--- src/rtl/pad_scan_encoder.sv ---
// pad_scan_encoder
//   Scans a 4x4 pad matrix one column at a time, samples the synchronized row
//   returns into a per-frame map, and debounces single-key frames into a
//   4-bit code (row*4 + col) for the downstream pad decoder.
//
// Ports
//   clk        : system clock, rising edge
//   rst        : asynchronous active-high reset
//   col_out    : column drive, active-low, one-hot-low
//   row_in     : row returns, active-low, asynchronous to clk
//   key_code   : last accepted pad code, cleared only by reset
//   key_valid  : one-cycle pulse per accepted press (and per auto-repeat)
//   key_held   : high while the accepted key is debounced-pressed
//
// Build option
//   PAD_SCAN_REPEAT_EN : when defined, adds auto-repeat pulses on key_valid
//                        controlled by REPEAT_DELAY / REPEAT_RATE (in frames).
//
// State table
//   S_IDLE    | no key; waiting for a single-key frame
//   S_CONFIRM | candidate key seen; counting identical frames
//   S_PRESSED | key accepted; key_held high
//   S_RELEASE | held key missing; counting frames before dropping key_held
module pad_scan_encoder #(
  parameter int CLK_DIV  = 4,
  parameter int DEBOUNCE = 3
`ifdef PAD_SCAN_REPEAT_EN
  ,
  parameter int REPEAT_DELAY = 32,
  parameter int REPEAT_RATE  = 8
`endif
) (
  input  logic       clk,
  input  logic       rst,
  output logic [3:0] col_out,
  input  logic [3:0] row_in,
  output logic [3:0] key_code,
  output logic       key_valid,
  output logic       key_held
);

  localparam int DIV_W = (CLK_DIV > 1) ? $clog2(CLK_DIV) : 1;

  typedef enum logic [1:0] {
    S_IDLE,
    S_CONFIRM,
    S_PRESSED,
    S_RELEASE
  } state_t;

  logic [3:0]       row_meta_q, row_sync_q;
  logic [DIV_W-1:0] div_q, div_d;
  logic [1:0]       col_q, col_d;
  logic [15:0]      map_q, map_d;
  state_t           state_q, state_d;
  logic [3:0]       cnt_q, cnt_d;
  logic [3:0]       cand_q, cand_d;
  logic [3:0]       code_q, code_d;
  logic             valid_q, valid_d;

  logic             slot_last;
  logic             frame_end;
  logic [4:0]       ones;
  logic [3:0]       hit_code;
  logic             single;
  logic             held_seen;
  logic [4:0]       cnt_inc;
  logic             cnt_done;

`ifdef PAD_SCAN_REPEAT_EN
  logic [15:0]      rep_cnt_q, rep_cnt_d;
  logic             rep_phase_q, rep_phase_d;
  logic [15:0]      rep_next;
  logic [15:0]      rep_target;
`endif

  // Row returns are asynchronous; two flops before any use. Idle rows read high.
  always_ff @(posedge clk or posedge rst) begin
    if (rst) begin
      row_meta_q <= 4'hF;
      row_sync_q <= 4'hF;
    end else begin
      row_meta_q <= row_in;
      row_sync_q <= row_meta_q;
    end
  end

  // Column slot timing
  always_comb begin
    slot_last = (div_q == DIV_W'(CLK_DIV - 1));
    frame_end = slot_last && (col_q == 2'd3);
    div_d     = slot_last ? '0 : div_q + 1'b1;
    col_d     = slot_last ? col_q + 2'd1 : col_q;
  end

  // Every bit of the map is rewritten once per frame, so no clear is needed.
  // map_d already contains the column-3 samples when the frame is evaluated.
  always_comb begin
    map_d = map_q;
    if (slot_last) begin
      for (int r = 0; r < 4; r++) begin
        map_d[r*4 + int'(col_q)] = ~row_sync_q[r];
      end
    end
  end

  always_comb begin
    ones     = '0;
    hit_code = '0;
    for (int i = 0; i < 16; i++) begin
      if (map_d[i]) begin
        ones     = ones + 5'd1;
        hit_code = 4'(i);
      end
    end
    // Two or more keys are indistinguishable from ghosts; treat as empty.
    single    = (ones == 5'd1);
    held_seen = single && (hit_code == code_q);
    cnt_inc   = {1'b0, cnt_q} + 5'd1;
    cnt_done  = (cnt_inc >= 5'(DEBOUNCE));
  end

  always_comb begin
    state_d = state_q;
    cnt_d   = cnt_q;
    cand_d  = cand_q;
    code_d  = code_q;
    valid_d = 1'b0;
`ifdef PAD_SCAN_REPEAT_EN
    rep_cnt_d   = rep_cnt_q;
    rep_phase_d = rep_phase_q;
    rep_next    = rep_cnt_q + 16'd1;
    rep_target  = rep_phase_q ? 16'(REPEAT_RATE) : 16'(REPEAT_DELAY);
`endif
    if (frame_end) begin
      unique case (state_q)
        S_IDLE: begin
          if (single) begin
            cand_d = hit_code;
            cnt_d  = 4'd1;
            if (DEBOUNCE <= 1) begin
              state_d = S_PRESSED;
              code_d  = hit_code;
              valid_d = 1'b1;
`ifdef PAD_SCAN_REPEAT_EN
              rep_cnt_d   = '0;
              rep_phase_d = 1'b0;
`endif
            end else begin
              state_d = S_CONFIRM;
            end
          end
        end
        S_CONFIRM: begin
          if (single && (hit_code == cand_q)) begin
            if (cnt_done) begin
              state_d = S_PRESSED;
              code_d  = cand_q;
              valid_d = 1'b1;
`ifdef PAD_SCAN_REPEAT_EN
              rep_cnt_d   = '0;
              rep_phase_d = 1'b0;
`endif
            end else begin
              cnt_d = cnt_inc[3:0];
            end
          end else if (single) begin
            cand_d = hit_code;
            cnt_d  = 4'd1;
          end else begin
            state_d = S_IDLE;
            cnt_d   = '0;
          end
        end
        S_PRESSED: begin
          // A different key also lands here: it must release before it can confirm.
          if (!held_seen) begin
            if (DEBOUNCE <= 1) begin
              state_d = S_IDLE;
              cnt_d   = '0;
`ifdef PAD_SCAN_REPEAT_EN
              rep_phase_d = 1'b0;
`endif
            end else begin
              state_d = S_RELEASE;
              cnt_d   = 4'd1;
            end
`ifdef PAD_SCAN_REPEAT_EN
            rep_cnt_d = '0;
`endif
          end else begin
`ifdef PAD_SCAN_REPEAT_EN
            if (rep_next == rep_target) begin
              valid_d     = 1'b1;
              rep_cnt_d   = '0;
              rep_phase_d = 1'b1;
            end else begin
              rep_cnt_d = rep_next;
            end
`else
            // Without auto-repeat a held key produces no further pulses.
            valid_d = 1'b0;
`endif
          end
        end
        S_RELEASE: begin
          if (held_seen) begin
            // The repeat phase survives a bounce, so the initial delay is not rerun.
            state_d = S_PRESSED;
            cnt_d   = '0;
          end else if (cnt_done) begin
            state_d = S_IDLE;
            cnt_d   = '0;
`ifdef PAD_SCAN_REPEAT_EN
            rep_phase_d = 1'b0;
`endif
          end else begin
            cnt_d = cnt_inc[3:0];
          end
        end
        default: begin
          state_d = S_IDLE;
          cnt_d   = '0;
        end
      endcase
    end
  end

  always_ff @(posedge clk or posedge rst) begin
    if (rst) begin
      div_q   <= '0;
      col_q   <= '0;
      map_q   <= '0;
      state_q <= S_IDLE;
      cnt_q   <= '0;
      cand_q  <= '0;
      code_q  <= '0;
      valid_q <= 1'b0;
    end else begin
      div_q   <= div_d;
      col_q   <= col_d;
      map_q   <= map_d;
      state_q <= state_d;
      cnt_q   <= cnt_d;
      cand_q  <= cand_d;
      code_q  <= code_d;
      valid_q <= valid_d;
    end
  end

`ifdef PAD_SCAN_REPEAT_EN
  always_ff @(posedge clk or posedge rst) begin
    if (rst) begin
      rep_cnt_q   <= '0;
      rep_phase_q <= 1'b0;
    end else begin
      rep_cnt_q   <= rep_cnt_d;
      rep_phase_q <= rep_phase_d;
    end
  end
`endif

  assign col_out   = ~(4'b0001 << col_q);
  assign key_code  = code_q;
  assign key_valid = valid_q;
  assign key_held  = (state_q == S_PRESSED) || (state_q == S_RELEASE);

endmodule

--- config.mk ---
export PLATFORM = ihp-sg13g2
export DESIGN_NAME = pad_scan_encoder
export DESIGN_NICKNAME = d
export VERILOG_FILES = /design/src/rtl/pad_scan_encoder.sv
export SDC_FILE = /design/constraint.sdc
export NUM_CORES = 1
export LEC_CHECK = 0
export BUFFER_PORTS_ARGS = -buffer_cell sg13g2_buf_2
export CORE_UTILIZATION = 45
export CTS_BUF_LIST = sg13g2_buf_8
export DETAILED_ROUTE_END_ITERATION = 10
export SYNTH_ARGS = -nofsm -noshare
export SYNTH_HDL_FRONTEND = slang
export SYNTH_SLANG_ARGS = --single-unit
--- constraint.sdc ---
create_clock -name clk -period 2.84 [get_ports clk]
set_input_delay 0.142 -clock clk [delete_from_list [all_inputs] [get_ports clk]]
set_output_delay 0.142 -clock clk [all_outputs]
set_load 0.05 [all_outputs]
-- Yosys cells after proc, flatten, opt, wreduce, memory -nomap -nowiden
Cells that the tools add are included.
- flip-flop bits (word level): 43
- eq/ne operators: 15
- shift-type cells: 1
- $add $sub $neg: 21
- mux-type cells: 68
- reductions and logical operators: 14
- bitwise gates (word level): 5
- $lt $le $gt $ge: 9
- operator list (operator ; number):
    4-bit 2-to-1 mux ; 22
    5-bit by 1-bit adder with 5-bit output, second input constant ; 15
    5-bit 2-to-1 mux ; 15
    16-bit bitwise mux ; 4
    16-bit 2-to-1 mux ; 1
    2-bit 2-to-1 mux ; 8
    4-bit one-hot mux with 4 select lines ; 1
    1-bit demux with 4-bit select ; 3
    3-bit != test, second input constant ; 4
    1-bit 2-to-1 mux ; 11
    4-bit by 2-bit adder with 5-bit output, first input constant ; 2
    5-bit by 1-bit >= comparator with 1-bit output, second input constant ; 2
    5-bit less-than comparator, second input constant ; 2
    2-bit equality test, second input constant ; 4
    4-bit equality test ; 2
    2-bit one-hot mux with 4 select lines ; 1
    4-bit one-hot mux with 2 select lines ; 1
    4-bit AND reduction ; 2
    1-bit logical AND ; 7
    2-bit != test, second input constant ; 3
    6-bit AND reduction ; 1
    4-bit by 1-bit adder with 5-bit output, second input constant ; 1
    5-bit by 1-bit equality test with 1-bit output, second input constant ; 1
    5-bit by 2-bit >= comparator with 1-bit output, second input constant ; 1
    other kinds (15) ; 19

-- Longest topological paths before layout
Gate-level depths: netlist (run 1).
- word-level depth: 45
- gate-level depth with buffers: 14
- mapped depth without buffers: 13

-- Worst setup path before layout (run 1)
OpenSTA, ideal clock, no wires.
- kind: reg2reg
- start point: register col_q[1]
- end point: register code_q[2] (netlist: key_code[2])
- cell stages (with the launch flop): 14
- arrival: 2.209 ns
- buffers on the path: 1
- setup slack: 0.509 ns
- data required time: 2.718 ns
- library setup time: 0.122 ns
- period minus slack after synthesis: 2.331 ns
- path through: dfrbpq_1 -> nor2b_2 -> inv_1 -> o21ai_1 -> a221oi_1 -> o21ai_1 -> a22oi_1 -> or4_1 -> and4_1 -> nor3_2 -> and3_1 -> buf_4 -> nand3_1 -> mux2_1
- cells in the longest elaborated chain, start to end: 43
- elaborated cells on any way between the ends: 80
- classes of those cells: 18 x add/sub; 8 x order compare; 3 x eq/ne; 44 x mux; 7 x reduce/logical
- RTL lines (what ; line ; RTL):
    start, declared ; 53 ; logic [1:0] col_q, col_d;
    start signal, assigned ; 241 ; col_q <= col_d;
    3-bit by 2-bit adder with 4-bit output (tied with other cells) ; 102 ; map_d[r*4 + int'(col_q)] = ~row_sync_q[r];
    4-bit by 5-bit less-than comparator with 1-bit output (implied by the code) (tied with other cells) ; 102 ;
    1-bit logical AND (implied by the code) or 1-bit 2-to-1 mux (tied branches) ; 102 ;
    1-bit 2-to-1 mux (implied by the code) or 1-bit demux with 2-bit select (tied branches) ; 102 ;
    1-bit demux with 4-bit select or 16-bit bitwise mux (tied branches) ; 102 ;
    16-bit bitwise mux (3 in a row) ; 102 ;
    16-bit 2-to-1 mux ; 100 ; if (slot_last) begin
    1-bit 2-to-1 mux ; 111 ; if (map_d[i]) begin
    (+25 left out) ; - ;
    5-bit 2-to-1 mux ; 111 ;
    5-bit by 1-bit adder with 5-bit output ; 112 ; ones = ones + 5'd1;
    5-bit 2-to-1 mux ; 111 ;
    5-bit by 1-bit adder with 5-bit output ; 112 ;
    5-bit 2-to-1 mux ; 111 ;
    5-bit by 1-bit equality test with 1-bit output ; 117 ; single = (ones == 5'd1);
    1-bit logical AND ; 155 ; if (single && (hit_code == cand_q)) begin
    4-bit AND reduction (no line) * ; - ;
    end signal, assigned ; 246 ; code_q <= code_d;
    end, declared ; 58 ; logic [3:0] code_q, code_d;
Every way passes the cells marked *; elsewhere a longest branch is shown, timed or not.
A chain may end at the register's enable or synchronous reset.

-- Worst setup path in the final report (run 1)
- start point: register col_q[0]
- end point: register code_q[3] (netlist: key_code[3])
Same word-level chain as after synthesis.

==> metrics.txt, run 1 <==
status completed; Final Max Tran Viols 0; Total GRT Usage 0.06253; CP max stage delay between 0.2 and 0.25 ns; minimum clock period 2.531 ns; Final Hold Fails 0; Core Region 9208 um2; die height 133.0 um; Hold Buf Count CTS 0; Area contributors post-synth dfrbpq_1, mux2_1, o21ai_1; Layout Skew 0.005063 ns; IO Pins 16; Final setup violation count 0; Setup CP Type flop to flop; worst-margin pin slew 0.2684 ns; Clock transition at path regs ~0.030 ns; Final ANT Viol Nets 0; sequential element share of the synthesized area 0.4870; Starting DRT DRC Count 207; Final Cycle Share 0.8910; max_cap viols 0; max-fanout violation count 0; Worst path slowest cell dfrbpq_1; Synth area leader dfrbpq_1; Clk Latency, worst-skew pair 0.18 ns; share of cells above drive strength 1 0.1186; DP HPWL 5581 um; Final #Nets roughly 300; crit path capture type flop; fmax 395.2 MHz; Post-CTS Repair Setup Buffers 0; Peak supply drop 0.002618 V; clock sinks 43; Ant. Diodes 0; post-layout total power 1.288 mW; DIE WIDTH 133.0 um; Die ar. between 15000 and 20000 um2; Layout area overhead 8.935%; Max Fanout on Critical Path 7; largest net degree at the start of global routing 9; proportion of netlist area held by the largest area contributor 0.4870; Synth Net Count approximately 270; Root Buffer buf_8; number of buffers added on ports 15; routability-driven placement congestion ratio 0.4542; vias in the first global route 2006; tap cells 0; post-synthesis instance area 4326 um2; Max transition margin 0.8930; setup TNS 0 ns; total leakage power 297.0 nW; CTS tree done; detailed-routing iteration count for the pre-antenna-repair pass 4; Yosys warnings 1; Max clock buf depth 2; Yosys cell types 34; worst-path cell chain buf_1, inv_1, o21ai_1, and4_1, nand4_1, nand2b_1, or4_1, and4_1, nor3_2, and3_1, nand3_1, mux2_1; WP data required 2.90 ns; most common cell after layout, fill and taps aside dfrbpq_1; Synth Area per Inst 16.70 um2; Layout Cells excl Fill 295; commonest non-fill, non-tap cells in the layout dfrbpq_1, inv_1, o21ai_1, nand3_1, buf_2; total grt overflow 0; post-DR wirelength/cell 24.59 um; first-pass GRT wire length between 10000 and 15000 um; drt via density 6.529; FP Rows 25; Fillers 553; Post-route DRC 0; Post-Route WL 7254 um; min-delay worst type primary input to flop; Inserted Clock Buffers 9; Initial Util 0.4698; CP dominant cell by count and4_1; Synth Instances 259; CTS HTree Levels 3; initial antenna violation count 0; Vias 1926; Synth Register Bits 43; power density cells 273.2 nW/um2; cts repair resizes 0; RSZ-0062 raised after global routing no; Critical Path Start Type flop; CP arrival 2.59 ns; Placed Cells 281; r2r setup slk roughly 0.31 ns
[critical path: cells and delay by family (launching register included)]
family / cells / cell delay, ns
AND/OR/NAND/NOR: 8 / 1.47
buffers and inverters: 2 / 0.33
multiplexers: 1 / 0.19
flip-flops: 1 / 0.24
AO/OA/AOI/OAI: 1 / 0.17
[final timing paths]
| kind | from | to | depth (start not counted) |
|---|---|---|---|
| setup / recovery | col_q[0]$_DFFE_PP0P_ | key_code[3]$_DFFE_PP0P_ | 12 |
| hold / removal | row_in[1] | row_meta_q[1]$_DFF_PP1_ | 2 |
| setup reg to reg | col_q[0]$_DFFE_PP0P_ | key_code[3]$_DFFE_PP0P_ | 12 |
| hold reg to reg | row_meta_q[0]$_DFF_PP1_ | row_sync_q[0]$_DFF_PP1_ | 0 |
| max in group asynchronous | rst | map_q[8]$_DFF_PP0_ | 5 |
| min in group asynchronous | rst | cand_q[3]$_DFFE_PP0P_ | 2 |
[flip-flops by register name (all words and copies together) (netlist names)]
| name | flops |
|---|---|
| map_q | 16 |
| cnt_q | 4 |
| row_sync_q | 4 |
| row_meta_q | 4 |
| key_code | 4 |
| cand_q | 4 |
| col_q | 2 |
| state_q | 2 |
| key_valid | 1 |
| div_q | 2 |
[metrics by stage]
step	cell area [um2]	hold slack, ns	util	setup WS, ns
2_1_floorplan	4326	0.1836	-	0.5095
3_3_place_gp	4473	0.1840	0.4857	0.3569
3_5_place_dp	4473	0.1866	0.4857	0.3336
4_1_cts	4712	0.06203	0.5117	0.3091
5_1_grt	4712	0.05445	0.5117	0.07372
6_report	4712	0.06973	0.5117	0.3095
[synth_stat cells, drive strengths merged]
cell type	instances
a21o	6
a21oi	11
a221oi	7
a22oi	5
and2	8
and3	4
and4	3
buf	5
dfrbpq	43
inv	29
mux2	14
nand2	15
nand2b	6
nand3	15
nand3b	2
nand4	8
nor2	14
nor2b	4
nor3	14
nor4	3
o21ai	22
or2	4
or3	7
or4	2
xnor2	4
xor2	4
[cells by family (layout without fill, tap and decap cells)]
group	after synthesis	after routing	synth area share
AO/OA/AOI/OAI	51	51	0.1229
XOR/XNOR	8	8	0.02685
buffers and inverters	34	70	0.05411
flip-flops	43	43	0.4870
multiplexers	14	14	0.05999
AND/OR/NAND/NOR	109	109	0.2492
[area by class of cell]
class / instances / area (um2) / area share
clock buffer: 9 / 212.3 / 0.04505
clock inverter: 5 / 27.22 / 0.005776
inverter: 29 / 157.9 / 0.03350
multi-input combinational: 182 / 1985 / 0.4213
sequential: 43 / 2107 / 0.4471
timing repair buffer: 27 / 223.2 / 0.04736
[routing by layer]
metal	vias to the layer above	wire (um)	GRT usage
Metal4	0	110	0
Metal3	39	3256	0.09857
Metal5	-	0	0
Metal1	1019	-	-
Metal2	868	3888	0.1588
[power breakdown]
group          internal [mW]  total (mW)  switching (mW)
Clock                  0.238       0.401           0.162
Combinational         0.0213      0.0592          0.0379
Sequential             0.823       0.828         0.00450
Total                   1.08        1.29           0.205
No activity file was read; power rests on OpenSTA's default activity.
==> run 2: changes to the inputs <==
--- a/config.mk
+++ b/config.mk
@@ -6,6 +6,7 @@
 export NUM_CORES = 1
 export LEC_CHECK = 0
 export BUFFER_PORTS_ARGS = -buffer_cell sg13g2_buf_2
+export CAP_MARGIN = 10
 export CORE_UTILIZATION = 45
 export CTS_BUF_LIST = sg13g2_buf_8
 export DETAILED_ROUTE_END_ITERATION = 10
==> constraint.sdc (replaced) <==
create_clock -name clk -period 2.84 [get_ports clk]
set_input_delay 0 -clock clk [delete_from_list [all_inputs] [get_ports clk]]
set_output_delay 0 -clock clk [all_outputs]
set_load 0.05 [all_outputs]
==> run 2 against run 1 <==
Clock power barely moved; via count grew 1.1%; non-clock buffer count grew 4; highest routed layer is now Metal5.
==> metrics.txt, run 2 (synthesis gave the netlist of run 1 again) <==
status completed; drt via density 6.512 (-0.26%); most common cell after layout, fill and taps aside dfrbpq_1; DP HPWL 5581 um (unchanged); Final setup violation count 0 (unchanged); Max Fanout on Critical Path 7 (unchanged); FP Rows 25 (unchanged); RSZ-0062 raised after global routing no; Largest Register map_q; GRT Metal2 Usage 0.1588 (unchanged); IO Pins 16 (unchanged); r2r setup slk 0.31 ns (about the same); Peak supply drop 0.002618 V (about the same); Fillers 548 (-0.90%); number of buffers added on ports 15 (unchanged); Post-CTS Repair Setup Buffers 0 (unchanged); Clk Latency, worst-skew pair 0.18 ns (about the same); vias in the first global route 2018 (+0.60%); CTS HTree Levels 3 (unchanged); CTS tree done; Critical Path Start Type flop; clock sinks 43 (unchanged); Hold Buf Count CTS 4 (+4); CP max stage delay 0.24 ns (about the same); share of cells above drive strength 1 0.1171 (-0.001587); first-pass GRT wire length 12210 um (+0.24%); worst-margin pin slew 0.2710 ns (+0.002601 ns); Clk network pwr share 0.310 (about the same); pre-CTS WS 0.3336 ns (unchanged); net switching power 205.2 uW (+0.18%); WP data required 2.90 ns (about the same); multi-input logic area 1985 um2 (unchanged); worst-path cell chain buf_1, inv_1, o21ai_1, and4_1, nand4_1, nand2b_1, or4_1, and4_1, nor3_2, and3_1, nand3_1, mux2_1; total grt overflow 0 (unchanged); initial antenna violation count 0 (unchanged); Metal3 Resource Use GR 0.09897 (+0.0004023); Initial Util 0.4698 (unchanged); Inserted Clock Buffers 9 (unchanged); Root Buffer buf_8; cts repair resizes 0 (unchanged); commonest non-fill, non-tap cells in the layout dfrbpq_1, inv_1, o21ai_1, nand3_1, buf_2; Post-Route WL 7271 um (+0.23%); Worst Hold Slack 0.1824 ns (+0.1127 ns); Layout Skew 0.005092 ns (+0.00002896 ns); min-delay worst type primary input to async pin; Max transition margin 0.8919 (-0.001038); Final #Nets 302 (+1.3%); largest net degree at the start of global routing 9 (unchanged); final core occ 0.5188 (+0.007094); Final Cell Area 4777 um2 (+1.4%); Max clock buf depth 2 (unchanged); Vias 1947 (+1.1%); Internal 1.085 mW (+0.27%); Placed Cells 281 (unchanged); Core Region 9208 um2 (unchanged); Post-route DRC 0 (unchanged); placed inst area 4473 um2 (unchanged); max-fanout violation count 0 (unchanged); Sequential Power Share 0.641 (-0.002); Total GRT Usage 0.06264 (+0.0001153); CP arrival 2.59 ns (about the same); fmax 394.9 MHz (about the same); routing usage on Metal4 0 (unchanged); die height 133.0 um (unchanged); Final ANT Viol Nets 0 (unchanged); setup TNS 0 ns (unchanged); register area 2107 um2 (unchanged); DIE WIDTH 133.0 um (unchanged); Final Hold Fails 0 (unchanged); crit path capture type flop; Final Max Tran Viols 0 (unchanged); Layout Cells excl Fill 299 (+1.4%); cell depth of the worst flop-to-flop path 12 (unchanged); Setup CP Type flop to flop; reg-to-reg endpoint key_code[3]$_DFFE_PP0P_; CP dominant cell by count and4_1; Starting DRT DRC Count 191 (-7.7%); post-DR wirelength/cell 24.32 um (-1.1%); Clock transition at path regs 0.03 ns (about the same); post-layout total power 1.291 mW (+0.26%); routability-driven placement congestion ratio 0.4542 (unchanged); Final Cycle Share 0.8916 (about the same); detailed-routing iteration count for the pre-antenna-repair pass 4 (unchanged); max_cap viols 0 (unchanged); Reg-to-Reg Start col_q[0]$_DFFE_PP0P_; power density cells 270.2 nW/um2 (-1.1%); Layout area overhead 10.44%; total leakage power 294.6 nW (-0.79%); PnR worst setup slack 0.3078 ns (-0.001666 ns); Ant. Diodes 0 (unchanged); tap cells 0 (unchanged); Die ar. 17700 um2 (unchanged); combinational power share 0.048 (+0.002); sw frac 0.1590 (about the same); minimum clock period 2.532 ns (+0.001666 ns); max FFs per register 16 (unchanged); gr busiest metal Metal2; Worst path slowest cell dfrbpq_1
## run 2: changes by cell type in the layout (fill, tap and decap cells not counted)
| cell | previous run | this run |
|---|---|---|
| dlygate4sd3_1 | 0 | 4 |
## run 2: worst max path at each step
stage                               startpoint                 endpoint  slack [ns]  cells after the start
after detailed placement  col_q[0]$_DFFE_PP0P_  key_code[3]$_DFFE_PP0P_        0.33                     12
after CTS                 col_q[0]$_DFFE_PP0P_  key_code[3]$_DFFE_PP0P_        0.31                     12
final                     col_q[0]$_DFFE_PP0P_  key_code[3]$_DFFE_PP0P_        0.31                     12
after global routing      col_q[0]$_DFFE_PP0P_  key_code[0]$_DFFE_PP0P_        0.07                     12
after global placement    col_q[0]$_DFFE_PP0P_  key_code[2]$_DFFE_PP0P_        0.36                     12
after floorplan           col_q[1]$_DFFE_PP0P_  key_code[2]$_DFFE_PP0P_        0.51                     13
## run 2: layer usage
metal / vias to the layer above / wire length (um)
Metal1: 1027 / -
Metal4: 4 / 90
Metal2: 874 / 3929
Metal3: 42 / 3222
Metal5: - / 30
## run 2: final cells by class
type                            count  area share
Sequential cell                    43      0.4409
Multi-Input combinational cell    182      0.4155
Timing Repair Buffer               31     0.06039
Clock buffer                        9     0.04444
Inverter                           29     0.03304
Clock inverter                      5    0.005697
## run 2: power by group through the flow
stage | Clock (mW) | Combinational, mW | Sequential, mW
after CTS | 0.408 | 0.0624 | 0.828
after global routing | 0.434 | 0.0710 | 0.828
final | 0.401 | 0.0626 | 0.828
after global placement | 0 | 0.0586 | 0.834
after floorplan | 0 | 0.0438 | 0.833
after detailed placement | 0 | 0.0588 | 0.834
## run 2: worst max-delay path: cells and delay by family, from the launching register on
kind | cells | cell delay, ns
compound gates | 1 | 0.17
simple gates | 8 | 1.47
mux | 1 | 0.19
buf+inv | 2 | 0.33
flops | 1 | 0.24
==> run 3: changes to the inputs <==
--- a/config.mk
+++ b/config.mk
@@ -5,11 +5,12 @@
 export SDC_FILE = /design/constraint.sdc
 export NUM_CORES = 1
 export LEC_CHECK = 0
-export BUFFER_PORTS_ARGS = -buffer_cell sg13g2_buf_2
+export ABC_AREA = 1
 export CAP_MARGIN = 10
 export CORE_UTILIZATION = 45
 export CTS_BUF_LIST = sg13g2_buf_8
 export DETAILED_ROUTE_END_ITERATION = 10
+export DONT_BUFFER_PORTS = 1
 export SYNTH_ARGS = -nofsm -noshare
 export SYNTH_HDL_FRONTEND = slang
 export SYNTH_SLANG_ARGS = --single-unit
==> constraint.sdc (replaced) <==
create_clock -name clk -period 2.84 [get_ports clk]
set_input_delay 0 -clock clk [delete_from_list [all_inputs] [get_ports clk]]
set_output_delay 0 -clock clk [all_outputs]
set_load 0.005 [all_outputs]
==> run 3 against run 2 <==
Register-to-register slack gained 0.19 ns; non-clock buffer count shrank 20; first-iteration DRC count shrank 50%; critical path depth grew 7; sequential power is essentially flat; fmax grew 8.3%; critical endpoint is now cnt_q[1]$_DFFE_PP0P_.
==> metrics.txt, run 3 <==
IO Pins 16 (unchanged); Final Cycle Share 0.8232 (-0.06844); pre-CTS WS 0.5158 ns (+0.1822 ns); fmax 427.7 MHz (+8.3%); Post-Route WL 6462 um (-11%); Vias 1840 (-5.5%); Final setup violation count 0 (unchanged); reg-to-reg endpoint cnt_q[1]$_DFFE_PP0P_; DP HPWL 4960 um (-11%); initial antenna violation count 0 (unchanged); Reg-to-Reg Start div_q[0]$_DFF_PP0_; wl on Metal2 3281 um (-16%); Max clock buf depth 2 (unchanged); Setup CP Type flop to flop; most common cell after layout, fill and taps aside nand2_1; max-fanout violation count 0 (unchanged); min-delay worst type primary input to async pin; setup TNS 0 ns (unchanged); Layout area overhead 8.302%; Worst Hold Slack 0.02035 ns (-0.1621 ns); Synth Register Bits 43 (unchanged); routability-driven placement congestion ratio 0.4708 (+3.7%); r2r setup slk 0.50 ns (+0.19 ns); Metal3 WL 3097 um (-3.9%); CTS tree done; Max Fanout on Critical Path 7 (unchanged); Placed Cells 310 (+10%); vias in the first global route 1939 (-3.9%); share of cells above drive strength 1 0.1616 (+0.04453); CTS HTree Levels 3 (unchanged); Clk Latency, worst-skew pair 0.17 ns (about the same); minimum clock period 2.338 ns (-0.1944 ns); largest family of logic cells by synthesized area simple AND/OR/NAND/NOR gates; Hold Buf Count CTS 4 (unchanged); detailed-routing iteration count for the pre-antenna-repair pass 4 (unchanged); DR WL Metal4 83 um (-7.8%); Post-CTS Repair Setup Buffers 0 (unchanged); post-synthesis instance area 4284 um2 (-0.96%); clock sinks 43 (unchanged); Core Region 9163 um2 (-0.49%); power density cells 278.2 nW/um2 (+2.9%); Peak supply drop 0.002633 V (+0.57%); simple-gate share of the synthesized area 0.3359 (+0.08671); Compound-Gate Fraction of Synth Area 0.06860 (-0.05427); cts repair resizes 0 (unchanged); ys flop type dfrbpq_1; Max transition margin 0.8886 (-0.003279); Synth Net Count 309 (+17%); Final Hold Fails 0 (unchanged); largest net degree at the start of global routing 9 (unchanged); Initial Util 0.4675 (-0.002229); tap cells 0 (unchanged); worst-margin pin slew 0.2792 ns (+0.008222 ns); max FFs per register 16 (unchanged); max_cap viols 0 (unchanged); die height 132.6 um (-0.35%); DR top layer Metal4; Clock transition at path regs 0.03 ns (about the same); Total GRT Usage 0.05476 (-0.007887); CP arrival 2.39 ns (-0.20 ns); PnR worst setup slack 0.5022 ns (+0.1944 ns); Final Max Tran Viols 0 (unchanged); cell with the most instances after synthesis nand2_1; Root Buffer buf_8; Ant. Diodes 0 (unchanged); commonest non-fill, non-tap cells in the layout nand2_1, inv_1, dfrbpq_1, nand2_2; mux contribution to synthesized area 0 (-0.05999); Yosys warnings 1 (unchanged); Inserted Clock Buffers 9 (unchanged); post-layout total power 1.290 mW (about the same); proportion of netlist area held by the largest area contributor 0.4917 (+0.004732); RSZ-0062 raised after global routing no; Layout Cells excl Fill 328 (+9.7%); status completed; post-DR wirelength/cell 19.70 um (-19%); Die ar. 17570 um2 (-0.71%); total leakage power 303.5 nW (+3.0%); Post-route DRC 0 (unchanged); Yosys cell types 25 (-26%); first-pass GRT wire length 10790 um (-12%); XOR/XNOR Fraction of Synth Area 0.03727 (+0.01043); synth cell count leaders nand2_1, inv_1, dfrbpq_1; Synth area leader dfrbpq_1; Final ANT Viol Nets 0 (unchanged); Final #Nets 331 (+9.6%); number of buffers added on ports 0 (-15); Starting DRT DRC Count 95 (-50%); Largest Register map_q; sequential element share of the synthesized area 0.4917 (+0.004732); Synth Instances 303 (+17%); Synth Area per Inst 14.14 um2 (-15%); Layout Skew 0.004734 ns (-0.0003579 ns); Critical Path Start Type flop; cell depth of the worst flop-to-flop path 19 (+7); Area contributors post-synth dfrbpq_1, nand2_1, nand2_2; FP Rows 25 (unchanged); DIE WIDTH 132.6 um (-0.35%); WP data required 2.89 ns (about the same); drt via density 5.610 (-14%); total grt overflow 0 (unchanged); crit path capture type flop
run 3: cell count changes after synthesis, sizes merged, moves of 6 or more:
cell,change
nand4,-6
nand2,+85
mux2,-14
or3,-7
nor2,+16
inv,+21
and2,-7
nor3,-9
a221oi,-7
run 3: per-layer routing:
metal   up-vias  GRT usage
Metal1     1019          -
Metal2      807     0.1267
Metal3       14    0.09568
Metal4        0          0
Metal5        -          0
run 3: area by class of cell:
type	instances	area, um2
inverters	50	284.9
repair buffers	11	116.1
flip-flops and latches	43	2107
fillers	540	4523
clock inverters	5	27.22
multi-input cells	210	1892
clock buffers	9	212.3
run 3: power by group:
| part | total [mW] | switching, mW | internal, mW |
|---|---|---|---|
| logic | 0.0649 | 0.0423 | 0.0226 |
| clock network | 0.399 | 0.161 | 0.238 |
| registers | 0.826 | 0.00298 | 0.823 |
| total | 1.29 | 0.206 | 1.08 |
run 3: cells by family (layout without fill, tap and decap cells):
| logic type | count (synthesis) | in the layout |
|---|---|---|
| compound gates | 31 | 31 |
| xor+xnor | 11 | 11 |
| buf+inv | 50 | 75 |
| simple gates | 168 | 168 |
| flops | 43 | 43 |
run 3: worst max-delay path, stage by stage, from the launching register on:
cell      delay (ns)
dfrbpq_1        0.22
nand2_2         0.16
nor2_2          0.15
buf_1           0.20
a21o_1          0.20
nand2_2         0.10
nor2_2          0.08
nand2_2         0.07
a22oi_1         0.08
nand4_1         0.12
nor2b_1         0.08
nand2_1         0.07
nor2b_2         0.07
nand3_1         0.13
nand3b_1        0.18
nor2_2          0.11
nor2_2          0.09
inv_2           0.04
nand2_1         0.04
nand2_1         0.04
run 3: worst max-delay path by stage:
stage | from | end | slack (ns) | cells past startpoint
floorplan | div_q[0]$_DFF_PP0_ | cnt_q[0]$_DFFE_PP0P_ | 0.91 | 22
global placement | col_q[1]$_DFFE_PP0P_ | cnt_q[1]$_DFFE_PP0P_ | 0.55 | 19
detailed placement | div_q[0]$_DFF_PP0_ | key_code[3]$_DFFE_PP0P_ | 0.52 | 16
CTS | div_q[0]$_DFF_PP0_ | key_code[0]$_DFFE_PP0P_ | 0.50 | 16
global route | div_q[0]$_DFF_PP0_ | cnt_q[1]$_DFFE_PP0P_ | 0.27 | 19
finish | div_q[0]$_DFF_PP0_ | cnt_q[1]$_DFFE_PP0P_ | 0.50 | 19
run 3: stage by stage:
stage | instance area [um2] | util
2_1_floorplan | 4284 | -
3_3_place_gp | 4335 | 0.4731
3_5_place_dp | 4335 | 0.4731
4_1_cts | 4639 | 0.5063
5_1_grt | 4639 | 0.5063
6_report | 4639 | 0.5063
